`src/rtl/serial_adder_pkg.sv`:
```
// Shared types and constants for the bit-serial adder.
// Optional feature macro used by this block: SERIAL_ADDER_OVF_EN.
package serial_adder_pkg;

    localparam int DEFAULT_WIDTH = 4;

    typedef enum logic [1:0] {
        IDLE  = 2'd0,
        SHIFT = 2'd1,
        DONE  = 2'd2
    } state_t;

    // Bit-counter width; floored at 1 so a counter always exists.
    function automatic int cnt_width(input int width);
        return (width <= 2) ? 1 : $clog2(width);
    endfunction

endpackage

```
`src/rtl/serial_adder_if.sv`:
```
// Operand/result handshake between the issuing controller and the serial adder.
// SERIAL_ADDER_OVF_EN adds the signed-overflow flag to the result side.
interface serial_adder_if #(
    parameter int WIDTH = serial_adder_pkg::DEFAULT_WIDTH
);
    logic             start;
    logic [WIDTH-1:0] A;
    logic [WIDTH-1:0] B;
    logic             C_in;
    logic             busy;
    logic             done;
    logic [WIDTH-1:0] sum;
    logic             C_out;
`ifdef SERIAL_ADDER_OVF_EN
    logic             ovf;

    modport master (output start, A, B, C_in, input busy, done, sum, C_out, ovf);
    modport slave  (input start, A, B, C_in, output busy, done, sum, C_out, ovf);
`else
    modport master (output start, A, B, C_in, input busy, done, sum, C_out);
    modport slave  (input start, A, B, C_in, output busy, done, sum, C_out);
`endif
endinterface

```
`src/rtl/full_adder.sv`:
```
// Single-bit full adder cell, shared with the parallel adder family.
module full_adder (
    input  logic A,
    input  logic B,
    input  logic C,
    output logic sum,
    output logic carry
);
    assign sum   = A ^ B ^ C;
    assign carry = (A & B) | (C & (A ^ B));
endmodule

```
`src/rtl/serial_adder.sv`:
```
// Bit-serial WIDTH-bit adder: one full_adder step per clock, LSB first, start/done handshake.
// Define SERIAL_ADDER_OVF_EN to add the registered signed-overflow output.
module serial_adder
    import serial_adder_pkg::*;
#(
    parameter int WIDTH = DEFAULT_WIDTH
) (
    input logic           clk,
    input logic           rst,
    serial_adder_if.slave bus
);
    localparam int             CW   = cnt_width(WIDTH);
    localparam logic [CW-1:0]  LAST = CW'(WIDTH - 1);

    state_t           state;
    logic [WIDTH-1:0] a_sh;
    logic [WIDTH-1:0] b_sh;
    logic [WIDTH-1:0] res_sh;
    logic             carry;
    logic [CW-1:0]    cnt;
    logic             fa_sum;
    logic             fa_carry;
    logic [WIDTH-1:0] res_next;

    full_adder u_fa (
        .A     (a_sh[0]),
        .B     (b_sh[0]),
        .C     (carry),
        .sum   (fa_sum),
        .carry (fa_carry)
    );

    // Each result bit enters at the MSB, so after WIDTH steps bit 0 sits at the LSB.
    assign res_next = {fa_sum, res_sh[WIDTH-1:1]};

    // NOTE: all state is updated with non-blocking assignments so every flop samples pre-edge values.
    always_ff @(posedge clk) begin
        if (rst) begin
            // NOTE: the datapath registers are cleared too, so an aborted operation leaves no residue.
            state     <= IDLE;
            a_sh      <= '0;
            b_sh      <= '0;
            res_sh    <= '0;
            carry     <= 1'b0;
            cnt       <= '0;
            bus.busy  <= 1'b0;
            bus.done  <= 1'b0;
            bus.sum   <= '0;
            bus.C_out <= 1'b0;
`ifdef SERIAL_ADDER_OVF_EN
            bus.ovf   <= 1'b0;
`endif
        end else begin
            case (state)
                IDLE, DONE: begin
                    bus.done <= 1'b0;
                    if (bus.start) begin
                        a_sh     <= bus.A;
                        b_sh     <= bus.B;
                        carry    <= bus.C_in;
                        res_sh   <= '0;
                        cnt      <= '0;
                        bus.busy <= 1'b1;
                        state    <= SHIFT;
                    end else begin
                        state    <= IDLE;
                    end
                end
                SHIFT: begin
                    a_sh   <= a_sh >> 1;
                    b_sh   <= b_sh >> 1;
                    carry  <= fa_carry;
                    res_sh <= res_next;
                    cnt    <= cnt + 1'b1;
                    if (cnt == LAST) begin
                        bus.busy  <= 1'b0;
                        bus.done  <= 1'b1;
                        bus.sum   <= res_next;
                        bus.C_out <= fa_carry;
`ifdef SERIAL_ADDER_OVF_EN
                        // carry still holds the carry into the MSB during the last step.
                        bus.ovf   <= carry ^ fa_carry;
`endif
                        state     <= DONE;
                    end
                end
                default: begin
                    bus.busy <= 1'b0;
                    bus.done <= 1'b0;
                    state    <= IDLE;
                end
            endcase
        end
    end

endmodule

```
`src/flat_wrapper.sv`:
```
// flat-port wrapper written by rule: the top's interface ports become plain ports
module serial_adder_flat import serial_adder_pkg::*;
#(
    parameter int WIDTH = DEFAULT_WIDTH
)
  (clk, rst, bus_start, bus_A, bus_B, bus_C_in, bus_busy, bus_done, bus_sum, bus_C_out);
  serial_adder_if #(.WIDTH(WIDTH)) bus_i ();
  input logic clk;
  input logic rst;
  input wire logic [$bits(bus_i.start)-1:0] bus_start;
  input wire logic [$bits(bus_i.A)-1:0] bus_A;
  input wire logic [$bits(bus_i.B)-1:0] bus_B;
  input wire logic [$bits(bus_i.C_in)-1:0] bus_C_in;
  output wire logic [$bits(bus_i.busy)-1:0] bus_busy;
  output wire logic [$bits(bus_i.done)-1:0] bus_done;
  output wire logic [$bits(bus_i.sum)-1:0] bus_sum;
  output wire logic [$bits(bus_i.C_out)-1:0] bus_C_out;
  assign bus_i.start = bus_start;
  assign bus_i.A = bus_A;
  assign bus_i.B = bus_B;
  assign bus_i.C_in = bus_C_in;
  assign bus_busy = bus_i.busy;
  assign bus_done = bus_i.done;
  assign bus_sum = bus_i.sum;
  assign bus_C_out = bus_i.C_out;
  serial_adder #(.WIDTH(WIDTH)) u_core (.clk(clk), .rst(rst), .bus(bus_i));
endmodule
```
`config.mk`:
```
export PLATFORM = ihp-sg13g2
export DESIGN_NAME = serial_adder_flat
export DESIGN_NICKNAME = d
export VERILOG_FILES = /design/src/rtl/serial_adder_pkg.sv /design/src/rtl/serial_adder_if.sv /design/src/rtl/full_adder.sv /design/src/rtl/serial_adder.sv /design/src/flat_wrapper.sv
export SDC_FILE = /design/constraint.sdc
export NUM_CORES = 1
export LEC_CHECK = 0
export BUFFER_PORTS_ARGS = -buffer_cell sg13g2_buf_2
export CORE_ASPECT_RATIO = 1.25
export CORE_MARGIN = 24
export CORE_UTILIZATION = 40
export DETAILED_ROUTE_END_ITERATION = 8
export PLACE_DENSITY_LB_ADDON = 0.3
export SYNTH_ARGS = -nofsm -noshare
export SYNTH_HDL_FRONTEND = slang
export SYNTH_SLANG_ARGS = --single-unit
export TNS_END_PERCENT = 20
```
`constraint.sdc`:
```
create_clock -name clk -period 2 [get_ports clk]
set_input_delay 0.1 -clock clk [delete_from_list [all_inputs] [get_ports clk]]
set_output_delay 0.1 -clock clk [all_outputs]
set_load 0.05 [all_outputs]
```
==> flow_summary.toml, run 1 <==
[floorplanning]
rows = 20
die_w_um = 111.4
io_pins = 19
die_h_um = 127.2
design.core.area_um2 = 4754
start_util = 0.4221
dieArea_um2 = 14160
tap_cells = 0

[synthesis]
yosysMostFrequentCell = "nor2_1"
synth_common_cells = "24 x nor2_1, 23 x dfrbpq_1, 13 x a21oi_1, 13 x nand2_1, 6 x mux2_1"
postSynthCellCount = 112
synth_top_flop_cell = "dfrbpq_1"
synth_top_area_share = 0.5615
ys_warn_count = 1
syn_area_um2 = 2007
synth_top_cell_by_area = "dfrbpq_1"
yosys-top-cells-area = "dfrbpq_1 56%, nor2_1 8.7%, a21oi_1 5.9%"
avgSynthCellArea_um2 = 17.92
ys_seq_area_frac = 0.5615
ys_ff_latch = 23
yosysUniqueCellTypes = 21

[clocking]
cts_hold_buffers = 0
post-cts-setup-buffers = 0
cts_tree = "done"
cts_root_buf = "buf_4"
cts-resized-gates = 0
htree_levels = 2
cts_buffer_depth = 2
clk_latency_ps = 190
clk_pin_slew_ps = 40
cts_buffers = 5
cts.sinks = 23

[critical_path]
required_ps = 2070
crit_path_end_kind = "flop"
path_class = "reg -> reg"
ff2ff_setup_slack_ps = 950
cp_max_fo = 7
start_kind = "flop"
arrival_ps = 1120

[global_route]
first_global_vias = 848
grt_start_max_net_pins = 9
grt_overflow = 0
antenna_found_initial = 0
grt.total_usage = 0.03505
grt_pass1_wl_mm = 5.234

[sta]
tns_ps = 0
worst_slack_ps = 952.0
slew_violations = 0
clock_skew_ps = 3.084
worstMarginPinSlew_ps = 240.7
finalHoldViolCount = 0
fin_crit_ps = 1048
relSlewSlack = 0.9040
clock.fmax_mhz = 954.2
finalSetupViolations = 0
finalCritPeriodShare = 0.5240
grt_setup_unrepaired = "no"
fanout_violations = 0

[power]
ir_drop_uv = 2695
power_w = 0.0009310
powerDensity_nw_per_um2 = 389.6
p_leak_nw = 154.5

[routing]
vias = 807
drc = 0
ant_nets = 0
first_pass_iters = 4
wl_per_cell_um = 20.60
vias_per_cell = 5.075
wirelength_mm = 3.275
detail_route.iter0.violations = 75

[finish]
fill_cells = 289
diodes = 0
nNetsFinal = 172
final_util = 0.5027
layout-drive-gt1-share = 0.1950
syn_to_final_growth_pct = 19.08
instances_no_fill = 159

[place]
portBuffers = 18
post-place-ws_ps = 954.2
dpl.cell_count = 153
place_congestion = 0.4766
dpl.hpwl_mm = 2.663

[run_status]
run_status = "completed"

[run]
maxCapViolCount = 0

[worst_hold_path]
hp-class = "in -> reg"
[per-layer routing]
| layer | up-vias | wire length [µm] | track usage |
|---|---|---|---|
| Metal2 | 335 | 2081 | 0.09983 |
| Metal1 | 466 | - | - |
| Metal3 | 6 | 1174 | 0.04728 |
| Metal5 | - | 0 | 0 |
| Metal4 | 0 | 19 | 0 |
[report_power, final]
group	internal, W	switching [W]
clock	0.0000935	0.0000938
sequential	0.000649	0.0000110
combinational	0.0000365	0.0000474
total	0.000779	0.000152
[worst max-delay path, cell delays in order (launching register included)]
cell and delay [ps]:
dfrbpq_1 240, nor2b_2 200, buf_1 170, nor2_1 140
a22oi_1 110, a21oi_1 70
[flip-flops by register name, summed over array words and instances, names as in the netlist]
name,count
u_core.bus.C_out,1
u_core.bus.busy,1
u_core.a_sh,4
u_core.res_sh,3
u_core.bus.done,1
u_core.bus.sum,4
u_core.b_sh,4
u_core.carry,1
u_core.state,2
u_core.cnt,2
[placed cells by master (no fill, tap or decap)]
cell type  count
buf_2         18
nor2b_2        2
a21oi_1       13
nor2_2         1
buf_1          6
nand2b_1       2
tiehi         23
nor2_1        24
inv_1          3
dfrbpq_1      23
xnor2_1        3
buf_4          5
nand3b_1       2
mux2_1         6
o21ai_1        1
nor3_2         5
a22oi_1        5
nand2_1       13
nor3_1         3
nor2b_1        1
[stage by stage]
stage	instance area (µm²)	hold slack, ps
after detailed placement	2312	280.6
after floorplan	2166	156.3
after CTS	2390	77.87
final	2390	79.84
after global placement	2312	274.8
after global routing	2390	72.22
[logic make-up (layout without fill, tap and decap cells)]
family / after synthesis / count (layout) / synth area share
XOR/XNOR: 3 / 3 / 0.02170
AND/OR/NAND/NOR: 53 / 53 / 0.2324
AO/OA/AOI/OAI: 19 / 19 / 0.09033
buffers and inverters: 7 / 32 / 0.03617
other: 1 / 23 / 0.003617
flip-flops: 23 / 23 / 0.5615
multiplexers: 6 / 6 / 0.05425
[path summary, 6_finish.rpt]
kind                                   endpoint            start  depth (start not counted)
worst max-delay path               u_core.carry  u_core.state[0]                          5
worst min register to register  u_core.bus.done  u_core.bus.done                          2
worst min-delay path             u_core.a_sh[1]              rst                          2
worst max register to register     u_core.carry  u_core.state[0]                          5
[area by class of cell]
cell class	count	area, µm²	share of cell area
inverters	2	10.89	0.004556
flip-flops and latches	23	1127	0.4715
multi-input cells	81	800.2	0.3349
clock buffers	5	72.58	0.03037
repair buffers	24	206.8	0.08656
tie cells	23	166.9	0.06986
clock inverters	1	5.443	0.002278
(Power assumes the default switching activity.)
==> run 2, diff against run 1 <==
- ABC_AREA: default -> 1
- CORE_ASPECT_RATIO: 1.25 -> default
- clock period: 2 -> 0.9 ns (I/O delays scaled with it)
==> run 2 against run 1 <==
- total power grew 110%
- global-route usage grew 0.13 points
- design area grew 2.1%
- utilization grew 5.4 points
- clock skew grew 0.87 ps
==> flow_summary.toml, run 2 <==
[run_status]
run_status = "completed"

[power]
power.switching_w = 0.0003447
p_leak_nw = 129.1
ir_drop_uv = 7014
power_frac_seq = 0.736
combPwrFrac = 0.101
clockPowerShare = 0.163
netSwitchingFraction = 0.1742
p_int_w = 0.001634
powerDensity_nw_per_um2 = 811.4

[synthesis]
synth_xor_xnor_area_share = 0
yosys-top-cells-area = "dfrbpq_1 60%, o21ai_1 6.7%, nor3_1 6.3%"
synth_comb_area_leader = "simple AND/OR/NAND/NOR gates"
syn_area_um2 = 1883
synth_top_area_share = 0.5983
synthSimpleGateAreaFrac = 0.2062
yosysMostFrequentCell = "dfrbpq_1"
synth_top_flop_cell = "dfrbpq_1"
synth_common_cells = "23 x dfrbpq_1, 16 x nor2_1, 14 x o21ai_1"
avgSynthCellArea_um2 = 16.38
postSynthCellCount = 115
ys_ff_latch = 23
ys_seq_area_frac = 0.5983
synth_compound_area_frac = 0.1338
synth_mux_area_frac = 0
yosysUniqueCellTypes = 16
ys_warn_count = 1
synth_top_cell_by_area = "dfrbpq_1"

[floorplanning]
dieArea_um2 = 13600
rows = 17
design.core.area_um2 = 4380
io_pins = 19
die_h_um = 116.6
die_w_um = 116.6
tap_cells = 0
start_util = 0.4300

[clocking]
cts_tree = "done"
clk_pin_slew_ps = 60
cts_buffer_depth = 2
htree_levels = 2
cts_buffers = 5
cts_root_buf = "buf_2"
cts.sinks = 23
clk_latency_ps = 200

[critical_path]
crit_path_frequent_cell = "nor2_2"
worstPathCellList = "inv_2 > nor2_2 > inv_4 > nor2_2 > buf_8 > o21ai_1 > a21oi_1"
crit_path_end_kind = "flop"
arrival_ps = 950
start_kind = "flop"
worst_path_largest_cell_delay_ps = 190
crit_path_top_delay_cell = "dfrbpq_1"
path_delay_family = "buffers and inverters"
ff2ff_setup_slack_ps = 40
required_ps = 980
critical_path_depth = 7
cp_max_fo = 8
path_class = "reg -> reg"
r2r_cells = 7
path_buf_inv = 3

[worst_hold_path]
holdPathStages = 3
hp-class = "in -> reg"

[place]
portBuffers = 18
place_congestion = 0.4811
dpl.hpwl_mm = 2.686
post-place-ws_ps = 68.75
postPlaceCellArea_um2 = 2281
dpl.cell_count = 160

[routing]
wl_metal2_mm = 1.909
wirelength_mm = 3.420
wl_per_cell_um = 20.00
first_pass_iters = 4
drc = 0
wl_metal4_um = 91
detail_route.iter0.violations = 56
ant_nets = 0
metal3_wirelength_mm = 1.413
vias_per_cell = 5.175
vias = 885

[finish]
fill_cells = 265
layout-drive-gt1-share = 0.2339
final_cell_mix = "23 x buf_2, 23 x dfrbpq_1, 23 x tiehi"
diodes = 0
nNetsFinal = 184
syn_to_final_growth_pct = 29.48
instances_no_fill = 171
biggestRegsByFlops = "u_core.a_sh x4, u_core.b_sh x4, u_core.bus.sum x4"
final_area_um2 = 2439

[sta]
finalSetupViolations = 0
whs_ps = 37.13
relSlewSlack = 0.9428
finalCritPeriodShare = 0.9596
clock.fmax_mhz = 1158
fin_crit_ps = 863.6
clock_skew_ps = 3.953
fanout_violations = 0
grt_setup_unrepaired = "yes"
finalHoldViolCount = 0
tns_ps = 0
slew_violations = 0
worstMarginPinSlew_ps = 143.3
worst_slack_ps = 36.39

[global_route]
grt.total_usage = 0.03632
first_global_vias = 879
grt_start_max_net_pins = 9
grt_overflow = 0
grt_pass1_wl_mm = 5.342
antenna_found_initial = 0

[run]
maxCapViolCount = 0
==> run 2: cell count changes in the layout (fill, tap and decap cells not counted), moves of 6 or more <==
cell / change
nor2_1: -9
nor3_1: +9
o21ai_1: +13
inv_1: +7
mux2_1: -6
==> run 2: logic make-up after synthesis <==
family          after synthesis
other cells                   1
flops                        23
simple gates                 47
buf+inv                      17
compound gates               27
==> run 2: power by group through the flow <==
stage / registers [W] / clock network, W / logic, W
6_report: 0.00146 / 0.000322 / 0.000199
2_1_floorplan: 0.00148 / 0 / 0.000104
5_1_grt: 0.00146 / 0.000375 / 0.000225
3_5_place_dp: 0.00148 / 0 / 0.000169
3_3_place_gp: 0.00148 / 0 / 0.000165
4_1_cts: 0.00146 / 0.000334 / 0.000173
==> run 2: routing by layer <==
layer | GRT usage | share of wire | vias to the layer above
Metal5 | 0 | 0.0015 | -
Metal4 | 0.001020 | 0.027 | 2
Metal3 | 0.05465 | 0.41 | 22
Metal2 | 0.09456 | 0.56 | 368
Metal1 | - | - | 493
==> run 2: worst paths after layout <==
path	from	to
worst min register to register	u_core.cnt[1]	u_core.cnt[1]
worst max register to register	u_core.state[0]	u_core.bus.sum[1]
worst max-delay path	u_core.state[0]	u_core.bus.sum[1]
worst min-delay path	bus_A[3]	u_core.a_sh[3]
==> run 2: repair_timing <==
item                                    in CTS  in global routing
setup buffers                                0                  4
endpoints found under the setup margin       0                  8
endpoints found under the hold margin        2                  0
hold buffers                                 1                  0
gates resized for setup                      0                  9
==> run 2: stage by stage <==
step | util | total power (W)
after floorplan | - | 0.001587
after global placement | 0.5207 | 0.001646
after detailed placement | 0.5207 | 0.001652
after CTS | 0.5360 | 0.001963
after global routing | 0.5568 | 0.002057
final | 0.5568 | 0.001979
==> run 2: final cells by class <==
cell class / count / area, µm² / share of cell area
clock buffer: 5 / 45.36 / 0.01860
clock inverter: 1 / 5.443 / 0.002232
inverter: 14 / 88.91 / 0.03646
multi-input combinational: 74 / 656.8 / 0.2693
sequential: 23 / 1127 / 0.4621
tie: 23 / 166.9 / 0.06845
timing repair buffer: 31 / 348.4 / 0.1429
==> run 2: worst min-delay path: stages <==
cell	delay, ps
buf_2	60
a22oi_1	70
nor2_1	40
==> run 3, diff against run 2 <==
- SETUP_SLACK_MARGIN: default -> 0.4
==> run 3 against run 2 <==
- register-to-register slack barely moved
- utilization rose by 3.9 points
- via count rose by 4.3%
- sequential power barely moved
- critical path depth did not move
- global-route usage rose by 0.066 points
- clock power rose by 1%
- clock-buffer cell count did not move
- setup slack got worse by 11 ps
- non-clock buffer count rose by 6
- die area did not move
- critical path type unchanged
==> flow_summary.toml, run 3 (synthesis results as in run 2) <==
[critical_path]
required_ps = 970
worst_path_largest_cell_delay_ps = 190
start_kind = "flop"
arrival_ps = 950
r2r-end = "u_core.bus.sum[0]"
crit_path_end_kind = "flop"
crit_path_top_delay_cell = "dfrbpq_1"
path_class = "reg -> reg"
ff2ff_setup_slack_ps = 30
worstPathCellList = "inv_2 > nor2_2 > inv_4 > nor2_2 > buf_8 > o21ai_1 > a21oi_1"
r2r_cells = 7
crit_path_frequent_cell = "nor2_2"
r2r_start = "u_core.state[0]"
cp_max_fo = 7

[routing]
ant_nets = 0
vias = 923
wl_metal4_um = 73
first_pass_iters = 4
metal3_wirelength_mm = 1.516
detail_route.iter0.violations = 98
wl_metal2_mm = 2.091
wirelength_mm = 3.680
drc = 0
vias_per_cell = 5.215
wl_per_cell_um = 20.79
top_layer = "Metal4"

[clocking]
clk_pin_slew_ps = 60
clk_latency_ps = 200
cts_buffers = 5
cts_buffer_depth = 2
cts_tree = "done"
cts_root_buf = "buf_2"
htree_levels = 2
cts.sinks = 23

[finish]
final_cell_mix = "23 x tiehi, 20 x buf_2, 16 x dfrbpq_1"
nNetsFinal = 190
final_area_um2 = 2609
diodes = 0
final_util = 0.5957
regArea_um2 = 1139
fill_cells = 240
biggestRegsByFlops = "u_core.a_sh x4, u_core.b_sh x4, u_core.bus.sum x4"
syn_to_final_growth_pct = 38.54
multi_input_area_um2 = 671.3
final_common_cell = "tiehi"
layout-drive-gt1-share = 0.3107

[global_route]
grt_overflow = 0
antenna_found_initial = 0
grt.total_usage = 0.03699
first_global_vias = 911
grt_pass1_wl_mm = 5.479
grt_start_max_net_pins = 9

[worst_hold_path]
hp-class = "in -> reg"
hold_path_end = "u_core.state[0]"
worstHoldStart = "rst"
holdPathStages = 2

[sta]
finalHoldViolCount = 0
worstMarginPinSlew_ps = 164.9
fin_crit_ps = 875.0
clock_skew_ps = 5.403
relSlewSlack = 0.9342
grt_setup_unrepaired = "yes"
finalCritPeriodShare = 0.9722
finalSetupViolations = 0
clock.fmax_mhz = 1143
fanout_violations = 0
slew_violations = 0

[power]
ir_drop_uv = 4511
powerDensity_nw_per_um2 = 768.8
p_leak_nw = 126.7

[run_status]
run_status = "completed"

[floorplanning]
dieArea_um2 = 13600
design.core.area_um2 = 4380
die_w_um = 116.6
start_util = 0.4300
io_pins = 19
tap_cells = 0
rows = 17
die_h_um = 116.6

[run]
maxCapViolCount = 0

[place]
dpl.hpwl_mm = 2.741
place_congestion = 0.4811
portBuffers = 18
postPlaceCellArea_um2 = 2279
==> run 3: worst max path at each step <==
| stage | from | endpoint | slack [ps] | cells after the start |
|---|---|---|---|---|
| 4_1_cts | u_core.state[0] | u_core.bus.sum[0] | 50 | 7 |
| 6_report | u_core.state[0] | u_core.bus.sum[0] | 30 | 7 |
| 5_1_grt | u_core.state[0] | u_core.bus.sum[0] | -40 | 7 |
| 3_3_place_gp | u_core.state[0] | u_core.b_sh[1] | 70 | 6 |
| 2_1_floorplan | u_core.state[0] | u_core.bus.sum[3] | 120 | 7 |
| 3_5_place_dp | u_core.state[0] | u_core.b_sh[0] | 30 | 6 |
==> run 3: timing repair <==
action,in CTS,in global routing
setup buffers,9,2
resized for setup,3,35
endpoints found under the hold margin,2,2
endpoints found under the setup margin,30,30
pin swaps,2,10
==> run 3: area by class of cell <==
cell class | instances | share of cell area
Inverter | 14 | 0.03477
Clock buffer | 5 | 0.01739
Clock inverter | 1 | 0.002086
Sequential cell | 23 | 0.4367
Timing Repair Buffer | 37 | 0.1878
Tie cell | 23 | 0.06398
Multi-Input combinational cell | 74 | 0.2573
==> run 3: per-stage QoR <==
stage / hold slack (ps) / total power [W] / cells / setup TNS [ps] / setup WS (ps)
after floorplan: 173.4 / 0.001587 / 137 / 0 / 116.1
after global placement: 217.4 / 0.001644 / 160 / 0 / 68.22
after detailed placement: 216.5 / 0.001651 / 160 / 0 / 33.84
after CTS: -4.393 / 0.001971 / 175 / 0 / 50.79
after global routing: -9.313 / 0.002073 / 177 / -100.6 / -35.39
final: 2.985 / 0.002006 / 177 / 0 / 25.03
==> run 3: routing by layer <==
layer   vias to the layer above  global-route usage
Metal5                        -                   0
Metal4                        0                   0
Metal3                       18             0.05724
Metal2                      403             0.09524
Metal1                      502                   -
==> run 3: where the power goes <==
group / switching [W] / internal [W] / total, W
logic: 0.000125 / 0.0000955 / 0.000220
registers: 0.0000220 / 0.00144 / 0.00146
clock network: 0.000211 / 0.000115 / 0.000326
==> run 3: critical path: cells and delay by family, from the launching register on <==
family / cells / cell delay [ps]
simple gates: 2 / 200
compound gates: 2 / 160
buf+inv: 3 / 200
flops: 1 / 190
